**config.mk**
```make
export PLATFORM = ihp-sg13g2
export DESIGN_NAME = prog_regular_pulse_gen
export DESIGN_NICKNAME = d
export VERILOG_FILES = /design/src/rtl/prog_regular_pulse_gen.sv
export SDC_FILE = /design/constraint.sdc
export NUM_CORES = 1
export LEC_CHECK = 0
export BUFFER_PORTS_ARGS = -buffer_cell sg13g2_buf_2
export CAP_MARGIN = 20
export CORE_ASPECT_RATIO = 0.8
export CORE_MARGIN = 18
export CORE_UTILIZATION = 60
export CTS_CLUSTER_SIZE = 5
export DETAILED_ROUTE_END_ITERATION = 8
export PLACE_DENSITY = 0.85
export SKIP_LAST_GASP = 1
export SYNTH_ARGS = -nofsm -noshare
export SYNTH_HDL_FRONTEND = slang
export SYNTH_SLANG_ARGS = --single-unit
```
**constraint.sdc**
```tcl
create_clock -name clk -period 4.75 [get_ports clk]
set_input_delay 0.7125 -clock clk [delete_from_list [all_inputs] [get_ports clk]]
set_output_delay 0.7125 -clock clk [all_outputs]
set_load 0.1 [all_outputs]
```
**src/rtl/prog_regular_pulse_gen.sv**
```systemverilog
// prog_regular_pulse_gen: programmable periodic/one-shot pulse generator with shadowed period/width config
// Ports: clk, rst_n (async, active-low); en run enable; mode 0=periodic 1=one-shot; trig one-shot start;
//        cfg_we/cfg_period/cfg_width shadow config write; pulse_out, period_done registered outputs;
//        busy high in RUN; cfg_err sticky flag set when the last config write was clamped.
module prog_regular_pulse_gen #(
   parameter int CNT_W          = 8,
   parameter int DEFAULT_PERIOD = 20,
   parameter int DEFAULT_WIDTH  = 1
) (
   input  logic             clk,
   input  logic             rst_n,
   input  logic             en,
   input  logic             mode,
   input  logic             trig,
   input  logic             cfg_we,
   input  logic [CNT_W-1:0] cfg_period,
   input  logic [CNT_W-1:0] cfg_width,
   output logic             pulse_out,
   output logic             period_done,
   output logic             busy,
   output logic             cfg_err
);
   typedef enum logic {IDLE, RUN} state_t;
   localparam logic [CNT_W-1:0] ONE   = CNT_W'(1);
   localparam logic [CNT_W-1:0] TWO   = CNT_W'(2);
   localparam logic [CNT_W-1:0] P_DEF = CNT_W'(DEFAULT_PERIOD);
   localparam logic [CNT_W-1:0] W_DEF = CNT_W'(DEFAULT_WIDTH);
   state_t           state_q, state_d;
   logic [CNT_W-1:0] ph_q, ph_d, p_q, p_d, w_q, w_d, ps_q, ps_d, ws_q, ws_d, p_san, w_san;
   logic             run_mode_q, run_mode_d, err_q, err_d, pulse_q, pulse_d, done_q, done_d;
   logic             start, wrap, load;
   always_comb begin
      p_san      = (cfg_period < TWO) ? TWO : cfg_period;
      w_san      = (cfg_width > p_san - ONE) ? p_san - ONE : cfg_width;
      ps_d       = cfg_we ? p_san : ps_q;
      ws_d       = cfg_we ? w_san : ws_q;
      err_d      = cfg_we ? ((cfg_period < TWO) || (cfg_width > p_san - ONE)) : err_q;
      start      = (state_q == IDLE) && en && (!mode || trig);
      wrap       = (state_q == RUN) && (ph_q == p_q - ONE);
      // shadow is taken from ps_d/ws_d so a write on a start/wrap edge goes straight through
      load       = start || wrap;
      p_d        = load ? ps_d : p_q;
      w_d        = load ? ws_d : w_q;
      run_mode_d = start ? mode : run_mode_q;
      state_d    = (state_q == IDLE) ? (start ? RUN : IDLE)
                                     : ((!en || (wrap && run_mode_q)) ? IDLE : RUN);
      ph_d       = (state_q == RUN && state_d == RUN && !wrap) ? ph_q + ONE : '0;
      // outputs are decoded from next state so the port flops carry the current-cycle value
      pulse_d    = (state_d == RUN) && (ph_d >= p_d - w_d);
      done_d     = (state_d == RUN) && (ph_d == p_d - ONE);
   end
   always_ff @(posedge clk or negedge rst_n) begin
      if (!rst_n) begin
         state_q    <= IDLE;
         ph_q       <= '0;
         run_mode_q <= 1'b0;
         p_q        <= P_DEF;
         w_q        <= W_DEF;
         ps_q       <= P_DEF;
         ws_q       <= W_DEF;
         err_q      <= 1'b0;
         pulse_q    <= 1'b0;
         done_q     <= 1'b0;
      end else begin
         state_q    <= state_d;
         ph_q       <= ph_d;
         run_mode_q <= run_mode_d;
         p_q        <= p_d;
         w_q        <= w_d;
         ps_q       <= ps_d;
         ws_q       <= ws_d;
         err_q      <= err_d;
         pulse_q    <= pulse_d;
         done_q     <= done_d;
      end
   end
   assign pulse_out   = pulse_q;
   assign period_done = done_q;
   assign busy        = (state_q == RUN);
   assign cfg_err     = err_q;
endmodule

```
==> results of run 1 <==
==> cell families (layout without fill, tap and decap cells) <==
group	count (synthesis)	in the layout	synth area share (%)
flip-flops	45	45	33.31
buffers and inverters	57	81	8.608
XOR/XNOR	27	27	5.921
multiplexers	23	23	6.360
AND/OR/NAND/NOR	200	200	28.26
AO/OA/AOI/OAI	116	116	17.54
==> Yosys cell counts, drive strengths merged (15+ instances only) <==
cell	number	area share [%]
o21ai	45	6.2
dfrbpq	45	33
a21oi	41	5.6
nor2	34	3.8
nand2	29	3.2
nor3	22	3.2
nand3	22	3.0
buf	29	6.3
inv	28	2.4
and2	15	2.1
nor2b	20	2.7
xnor2	16	3.5
nand2b	17	2.5
mux2	23	6.4
==> tightest hold or removal path: cells and delay by family, from the launching register on <==
family | cells | cell delay (ns)
compound gates | 2 | 0.08
flops | 1 | 0.19
==> metrics by stage <==
step | worst slack (ns) | total power, mW | cell area (um^2)
2_1_floorplan | 1.533 | 0.8841 | 6619
3_3_place_gp | 1.269 | 0.9286 | 6548
3_5_place_dp | 1.112 | 0.9396 | 6548
4_1_cts | 1.363 | 1.102 | 6695
5_1_grt | 1.087 | 1.159 | 6695
6_report | 1.289 | 1.104 | 6695
==> final cells by class <==
type                    instances  area [um^2]
flip-flops and latches         45         2205
fillers                       572         3930
multi-input cells             366         3845
clock buffers                   9        130.6
inverters                      28        156.0
repair buffers                 41        342.9
clock inverters                 3        16.33
==> registers in the layout, summed over array words and instances (netlist names) <==
signal / flops
p_q: 8
ph_q: 8
ps_q: 8
w_q: 8
ws_q: 8
busy: 1
cfg_err: 1
period_done: 1
pulse_out: 1
run_mode_q: 1
==> report_power, final <==
| part | internal, mW | switching [mW] |
|---|---|---|
| clock | 0.0717 | 0.0880 |
| combinational | 0.146 | 0.204 |
| sequential | 0.572 | 0.0217 |
| total | 0.790 | 0.314 |
==> how the worst min path moves through the flow <==
| stage | to | slack, ns |
|---|---|---|
| after floorplan | run_mode_q | 0.26 |
| after global placement | run_mode_q | 0.27 |
| after detailed placement | run_mode_q | 0.28 |
| after CTS | run_mode_q | 0.29 |
| after global routing | run_mode_q | 0.32 |
| final | run_mode_q | 0.29 |
==> per-layer routing <==
metal	track usage (%)	vias to the layer above	routed length [um]
Metal3	13.84	100	5634
Metal5	0	-	24
Metal2	20.57	1554	5940
Metal4	0.04545	2	454
Metal1	-	1706	-
==> results.json, run 1 <==
{
  "ys.flop_type": "dfrbpq_1",
  "finalSetupViolations": 0,
  "slew_viol_final": 0,
  "gr-total-overflow": 0,
  "firstDrtPassIters": 4,
  "critPathMaxStageDelay_ns": 0.31,
  "vdd_ir_drop_max_uv": 2290,
  "syn-cell-area_um2": 6619,
  "min_period_over_period_pct": 72.86,
  "nNetsFinal": 513,
  "coreArea_um2": 10630,
  "clockBufferDepth": 2,
  "antenna_found_initial": 0,
  "cts.sinks": 45,
  "worst_slew_pin_slew_ns": 0.3211,
  "synth_seq_cells": 45,
  "r2r_end": "pulse_out",
  "skew_ns": 0.01064,
  "initial_core_util_pct": 62.30,
  "regToRegSetupSlack_ns": 1.56,
  "dieArea_um2": 19940,
  "cts-buffers-inserted": 9,
  "hpwl_mm": 9.439,
  "drt.antenna.violating_nets": 0,
  "grt_max_degree": 9,
  "critPathCaptureType": "register",
  "die_h_um": 129.9,
  "final_cell_mix": "o21ai_1 (45), dfrbpq_1 (45), a21oi_1 (41), nor2_1 (33), inv_1 (29)",
  "worstSkewPairLatency_ns": 0.23,
  "htreeDepth": 3,
  "synth_cell_types": 40,
  "viasPerCell": 6.833,
  "n_tap_cell": 0,
  "clk_pin_slew_ns": 0.05,
  "cp_num_cells": 17,
  "grt_pass1_vias": 3412,
  "critPathMaxFanout": 7,
  "place_congestion": 0.4724,
  "crit_type": "in -> reg",
  "ys_warn_count": 1,
  "drt_iter0_markers": 240,
  "num_vias": 3362,
  "rows": 24,
  "diodes": 0,
  "post_cts_resized": 0,
  "whs_path_depth": 2,
  "outcome": "finished clean",
  "min_path_type": "reg -> reg",
  "fmax_ghz": 0.2889,
  "worst_path_dominant_cell_family": "compound AO/OA/AOI/OAI gates",
  "wire_per_inst_um": 24.50,
  "drc": 0,
  "numPortBuffers": 25,
  "crit_end": "pulse_out",
  "cts_tree": "built",
  "drive_gt1_share_pct": 10.77,
  "path_buf_inv": 1,
  "r2r-start": "p_q[2]",
  "tns_ns": 0,
  "syn_avg_cell_area_um2": 14.14,
  "grt_pass1_wl_mm": 20.09,
  "hold_start": "run_mode_q",
  "routed_wirelength_mm": 12.06,
  "drv_fanout": 0,
  "synth_cells": 468,
  "utilization_pct": 63.01,
  "slew_headroom_pct": 87.19,
  "critical_path.startpoint_type": "input pin",
  "area_growth_syn_to_layout_pct": 1.151,
  "cp_cell_sequence": "buf_2 > nor4_2 > nand3_1 > a221oi_1 > and2_1 > nand2b_2 > o21ai_1 > nand3_1 > a221oi_1 > a21o_1 > mux2_2 > nor4_1 > o21ai_1 > a221oi_1 > nor3_2 > o21ai_1 > a21oi_1",
  "die_width_um": 153.4,
  "hold_viol": 0,
  "dp.cells": 480,
  "grtUsageTotal_pct": 8.422,
  "cp_slowest_cell": "nor4_2",
  "io-pin-count": 26,
  "cts_hold_buf": 0,
  "power.density_nw_per_um2": 164.9,
  "leakage_nw": 273.8,
  "reg2regPathDepth": 17,
  "cp.arrival_ns": 3.57,
  "cp-startpoint": "cfg_period[1]",
  "final_cell_count_no_fill": 492,
  "synth_seq_area_share_pct": 33.31,
  "cap_violations": 0,
  "crit_required_ns": 4.86,
  "root_buffer": "buf_4",
  "synth_fp_nets": 490,
  "hold_ws_ns": 0.2901,
  "min_period_ns": 3.461,
  "rsz0062_at_grt": "false",
  "cts_post_setup_buffers_inserted": 0
}
(Power assumes the default switching activity.)
==> run 2, diff against run 1 <==
--- a/config.mk
+++ b/config.mk
@@ -5,6 +5,7 @@
 export SDC_FILE = /design/constraint.sdc
 export NUM_CORES = 1
 export LEC_CHECK = 0
+export ABC_AREA = 1
 export BUFFER_PORTS_ARGS = -buffer_cell sg13g2_buf_2
 export CAP_MARGIN = 20
 export CORE_ASPECT_RATIO = 0.8
@@ -12,7 +13,7 @@
 export CORE_UTILIZATION = 60
 export CTS_CLUSTER_SIZE = 5
 export DETAILED_ROUTE_END_ITERATION = 8
-export PLACE_DENSITY = 0.85
+export PLACE_DENSITY = 0.87
 export SKIP_LAST_GASP = 1
 export SYNTH_ARGS = -nofsm -noshare
 export SYNTH_HDL_FRONTEND = slang
==> constraint.sdc (replaced) <==
create_clock -name clk -period 3.3 [get_ports clk]
set_input_delay 0.495 -clock clk [delete_from_list [all_inputs] [get_ports clk]]
set_output_delay 0.495 -clock clk [all_outputs]
set_load 0.1 [all_outputs]
==> run 2 against run 1 <==
  * Register-to-register slack lost 1.2 ns
  * Synthesized cell count shrank 18%
  * Die area shrank 16%
  * Critical path depth grew 15
  * Clock-buffer cell count is the same
  * Critical path type unchanged
  * Largest power group unchanged
==> results.json, run 2 <==
{
  "ys.flop_type": "dfrbpq_1",
  "outcome": "finished clean",
  "synth_seq_area_share_pct": 42.31,
  "cts-buffers-inserted": 9,
  "gr-total-overflow": 0,
  "io-pin-count": 26,
  "intPower_mw": 1.343,
  "cp.arrival_ns": 3.08,
  "cp_slowest_cell": "nand4_1",
  "synth_area_leaders": "dfrbpq_1 (42%), nand2_1 (8.9%), xnor2_1 (8.9%), nor2_1 (6.3%), inv_1 (5.5%)",
  "final_cell_mix": "nand2_1 (64), inv_1 (56), nor2_1 (45), dfrbpq_1 (45), xnor2_1 (32)",
  "cap_violations": 0,
  "root_buffer": "buf_4",
  "vdd_ir_drop_max_uv": 6929,
  "min_period_over_period_pct": 89.75,
  "ys_warn_count": 1,
  "drc": 0,
  "nNetsFinal": 452,
  "synth_cells": 384,
  "area_growth_syn_to_layout_pct": 8.496,
  "fmax_ghz": 0.3376,
  "coreArea_um2": 8230,
  "pwr-share-clk_pct": 11.2,
  "routed_wirelength_mm": 8.622,
  "hpwl_mm": 6.933,
  "synth_most_common_cell": "nand2_1",
  "critPathMaxStageDelay_ns": 0.24,
  "post_cts_resized": 0,
  "num_vias": 2491,
  "grt_max_degree": 9,
  "power.switching_mw": 0.6667,
  "drt.antenna.violating_nets": 0,
  "syn-cell-area_um2": 5211,
  "finalSetupViolations": 0,
  "viasPerCell": 5.780,
  "die_h_um": 119.4,
  "cp_common_cell": "nand2_2",
  "cts_hold_buf": 0,
  "rsz0062_at_grt": "false",
  "critPathMaxFanout": 6,
  "initial_core_util_pct": 63.32,
  "firstDrtPassIters": 4,
  "critical_path.startpoint_type": "input pin",
  "cts.sinks": 45,
  "slew_viol_final": 0,
  "synth_cell_types": 29,
  "antenna_found_initial": 0,
  "hold_viol": 0,
  "clockBufferDepth": 2,
  "power.total_mw": 2.010,
  "worst_slew_pin_slew_ns": 0.2859,
  "dieArea_um2": 16730,
  "slew_headroom_pct": 88.60,
  "clk_pin_slew_ns": 0.05,
  "wire_per_inst_um": 20.00,
  "drv_fanout": 0,
  "numPortBuffers": 25,
  "cts_post_setup_buffers_inserted": 0,
  "skew_ns": 0.007917,
  "min_period_ns": 2.962,
  "swShare_pct": 33.17,
  "synth_top_area_cell": "dfrbpq_1",
  "min_path_type": "reg -> reg",
  "synth_seq_cells": 45,
  "drive_gt1_share_pct": 13.23,
  "place_congestion": 0.4609,
  "rows": 21,
  "wl_metal2_mm": 4.677,
  "synth_commonest_cells": "nand2_1 (64), inv_1 (53), dfrbpq_1 (45), nor2_1 (45), xnor2_1 (32)",
  "grt_pass1_vias": 2576,
  "syn_avg_cell_area_um2": 13.57,
  "combPwrFrac_pct": 41.5,
  "power.density_nw_per_um2": 355.5,
  "leakage_nw": 187.7,
  "n_tap_cell": 0,
  "synth_fp_nets": 406,
  "route.metal3.wl_mm": 3.706,
  "final_common_cell": "nand2_1",
  "worstSkewPairLatency_ns": 0.23,
  "htreeDepth": 3,
  "yosysTopAreaCellShare_pct": 42.31,
  "crit_type": "in -> reg",
  "die_width_um": 140.2,
  "dr_wl_metal4_um": 237,
  "grt_pass1_wl_mm": 14.40,
  "hold_ws_ns": 0.3009,
  "cts_tree": "built",
  "critPathCaptureType": "register",
  "tns_ns": 0,
  "grtUsageTotal_pct": 7.503,
  "nFillCells": 423,
  "crit_required_ns": 3.42,
  "drt_iter0_markers": 120,
  "sequentialPowerShare_pct": 47.2,
  "diodes": 0
}
run 2: cell count changes after synthesis, sizes merged, moves of 11 or more:
cell / before / now
and2: 15 / 2
nor2: 34 / 46
xnor2: 16 / 32
a21oi: 41 / 22
inv: 28 / 55
nand2: 29 / 79
buf: 29 / 5
mux2: 23 / 5
nor3: 22 / 11
o21ai: 45 / 19
nor2b: 20 / 7
run 2: critical path: cells and delay by family:
| kind | cells | cell delay, ns |
|---|---|---|
| compound gates | 2 | 0.25 |
| buf+inv | 2 | 0.14 |
| simple gates | 26 | 1.85 |
| xor+xnor | 2 | 0.32 |
run 2: metal layers:
metal	track usage, %	up-vias	share of wire (%)
Metal5	0	-	0
Metal1	-	1334	-
Metal3	11.52	70	43
Metal4	0	2	2.7
Metal2	19.54	1085	54
run 2: final cells by class:
type,count,area (um^2),area share [%]
clock inverter,3,16.33,0.2888
timing repair buffer,40,335.7,5.937
clock buffer,9,130.6,2.311
multi-input combinational,279,2660,47.05
inverter,55,306.6,5.424
sequential,45,2205,38.99
run 2: path summary, 6_finish.rpt:
check / endpoint / depth (start not counted) / start / slack, ns
max: pulse_out / 32 / cfg_period[1] / 0.34
min: run_mode_q / 2 / run_mode_q / 0.30
max reg2reg: period_done / 20 / p_q[1] / 0.38
min reg2reg: run_mode_q / 2 / run_mode_q / 0.30
max in group asynchronous: ws_q[1] / 4 / rst_n / 2.03
min in group asynchronous: ph_q[5] / 1 / rst_n / 0.48
run 2: power groups by stage:
stage | Combinational (mW) | Sequential (mW) | Clock [mW]
2_1_floorplan | 0.641 | 0.977 | 0
3_3_place_gp | 0.786 | 0.956 | 0
3_5_place_dp | 0.823 | 0.960 | 0
4_1_cts | 0.831 | 0.950 | 0.231
5_1_grt | 0.940 | 0.957 | 0.251
6_report | 0.834 | 0.950 | 0.226
run 2: kinds of logic after synthesis:
family | after synthesis | share of synthesized area (%)
AND/OR/NAND/NOR | 192 | 30.85
AO/OA/AOI/OAI | 48 | 8.982
flip-flops | 45 | 42.31
buffers and inverters | 60 | 6.651
multiplexers | 5 | 1.741
XOR/XNOR | 34 | 9.471
run 2: metrics by stage:
step           std cells  setup slack (ns)  instance area, um^2  utilization, %
2_1_floorplan        384            0.6211                 5211               -
3_3_place_gp         419            0.3314                 5507           66.91
3_5_place_dp         419            0.1512                 5507           66.91
4_1_cts              431            0.3531                 5654           68.69
5_1_grt              431          0.003773                 5654           68.69
6_report             431            0.3383                 5654           68.69
==> run 3, diff against run 2 <==
--- a/config.mk
+++ b/config.mk
@@ -10,10 +10,10 @@
 export CAP_MARGIN = 20
 export CORE_ASPECT_RATIO = 0.8
 export CORE_MARGIN = 18
-export CORE_UTILIZATION = 60
+export CORE_UTILIZATION = 50
 export CTS_CLUSTER_SIZE = 5
 export DETAILED_ROUTE_END_ITERATION = 8
-export PLACE_DENSITY = 0.87
+export PLACE_DENSITY = 0.75
 export SKIP_LAST_GASP = 1
 export SYNTH_ARGS = -nofsm -noshare
 export SYNTH_HDL_FRONTEND = slang
==> run 3 against run 2 <==
  * Critical path depth down 1
  * Die area up 14%
  * Worst hold slack better by 0.0016 ns
  * Non-clock buffer count down 1
  * Core utilization down 12 points
  * Wire length down 1.6%
  * First-iteration DRC count down 10%
  * Global-route usage down 0.89 points
  * Via count down 1.6%
  * Total power down 0.85%
  * Cell count down 0.23%
==> results.json, run 3 (synthesis results as in run 2) <==
{
  "top_layer": "Metal4",
  "vdd_ir_drop_max_uv": 5028,
  "coreArea_um2": 9890,
  "hold_ws_ns": 0.3025,
  "power.density_nw_per_um2": 352.8,
  "dieArea_um2": 19110,
  "cts.sinks": 45,
  "critical_path.startpoint_type": "input pin",
  "antenna_found_initial": 0,
  "slew_headroom_pct": 87.63,
  "power.total_mw": 1.993,
  "reg2regPathDepth": 20,
  "grt_pass1_wl_mm": 14.53,
  "viasPerCell": 5.702,
  "htreeDepth": 3,
  "io-pin-count": 26,
  "cap_violations": 0,
  "rows": 23,
  "cts_hold_buf": 0,
  "crit_type": "in -> reg",
  "drv_fanout": 0,
  "worstSkewPairLatency_ns": 0.23,
  "final_cell_mix": "nand2_1 (64), inv_1 (56), nor2_1 (45), dfrbpq_1 (45), xnor2_1 (32)",
  "drt.antenna.violating_nets": 0,
  "drt_iter0_markers": 108,
  "tns_ns": 0,
  "regToRegSetupSlack_ns": 0.44,
  "post_cts_resized": 0,
  "min_path_type": "reg -> reg",
  "route.metal3.wl_mm": 3.948,
  "final_common_cell": "nand2_1",
  "r2r_end": "period_done",
  "hold_viol": 0,
  "die_width_um": 150.1,
  "fmax_ghz": 0.3368,
  "drive_gt1_share_pct": 13.49,
  "diodes": 0,
  "critPathMaxFanout": 6,
  "n_tap_cell": 0,
  "leakage_nw": 289.0,
  "nNetsFinal": 451,
  "crit_required_ns": 3.42,
  "cp_slowest_cell": "nand4_1",
  "cp_num_cells": 31,
  "cts_post_setup_buffers_inserted": 0,
  "hpwl_mm": 6.915,
  "wire_per_inst_um": 19.72,
  "outcome": "finished clean",
  "nFillCells": 563,
  "gr-total-overflow": 0,
  "cp-startpoint": "cfg_period[1]",
  "grt_max_degree": 9,
  "r2r-start": "p_q[1]",
  "min_period_ns": 2.969,
  "cp_common_cell": "nand2_2",
  "firstDrtPassIters": 4,
  "rsz0062_at_grt": "false",
  "path_buf_inv": 2,
  "wl_metal2_mm": 4.375,
  "skew_ns": 0.005190,
  "min_period_over_period_pct": 89.98,
  "drc": 0,
  "worst_path_dominant_cell_family": "simple AND/OR/NAND/NOR gates",
  "routed_wirelength_mm": 8.480,
  "numPortBuffers": 25,
  "cts-buffers-inserted": 9,
  "slew_viol_final": 0,
  "finalSetupViolations": 0,
  "cts_tree": "built",
  "dpl-instance-area_um2": 5501,
  "grtUsageTotal_pct": 6.618,
  "final_area_um2": 5648,
  "area_growth_syn_to_layout_pct": 8.391,
  "root_buffer": "buf_4",
  "critPathMaxStageDelay_ns": 0.23,
  "clockBufferDepth": 2,
  "cp.arrival_ns": 3.09,
  "initial_core_util_pct": 52.69,
  "dr_wl_metal4_um": 155,
  "die_h_um": 127.3,
  "seqCellArea_um2": 2205,
  "worst_slew_pin_slew_ns": 0.3101,
  "multi_input_area_um2": 2660,
  "num_vias": 2452,
  "place_congestion": 0.4541,
  "clk_pin_slew_ns": 0.05,
  "grt_pass1_vias": 2607,
  "critPathCaptureType": "register",
  "crit_end": "pulse_out"
}
[run 3: changes by cell type in the layout (fill, tap and decap cells not counted)]
cell	before	now
buf_2	25	26
buf_1	15	13
[run 3: power breakdown]
| part | total (mW) | internal (mW) | switching [mW] |
|---|---|---|---|
| clock network | 0.222 | 0.103 | 0.119 |
| registers | 0.948 | 0.909 | 0.0391 |
| logic | 0.823 | 0.331 | 0.492 |
| total | 1.99 | 1.34 | 0.650 |
[run 3: per-layer routing]
layer | vias up | global-route usage, %
Metal1 | 1348 | -
Metal2 | 1073 | 15.31
Metal5 | - | 0
Metal4 | 0 | 0
Metal3 | 31 | 11.53
[run 3: worst register-to-register path, delay by kind of cell (launching register included)]
kind	cells	stage delay, ns
AO/OA/AOI/OAI	1	0.10
XOR/XNOR	4	0.44
flip-flops	1	0.20
AND/OR/NAND/NOR	12	1.63
buffers and inverters	3	0.33
[run 3: final cells by class]
| cell class | count | area share [%] |
|---|---|---|
| Multi-Input combinational cell | 279 | 47.09 |
| Sequential cell | 45 | 39.03 |
| Clock buffer | 9 | 2.313 |
| Clock inverter | 3 | 0.2891 |
| Timing Repair Buffer | 39 | 5.846 |
| Inverter | 55 | 5.429 |
[run 3: worst min-delay path by stage]
stage               cells after the start  slack [ns]       start         end
floorplan                               2        0.27  run_mode_q  run_mode_q
global placement                        2        0.29     ws_q[2]     ws_q[2]
detailed placement                      2        0.29     ws_q[1]     ws_q[1]
CTS                                     2        0.30     ps_q[3]     ps_q[3]
global route                            2        0.32  run_mode_q  run_mode_q
finish                                  2        0.30     ws_q[3]     ws_q[3]
[run 3: per-stage QoR]
stage	util, %	worst slack, ns	instances
global route	57.11	0.007506	430
detailed placement	55.62	0.1160	418
global placement	55.62	0.2666	418
finish	57.11	0.3307	430
CTS	57.11	0.3703	430
floorplan	-	0.6211	384
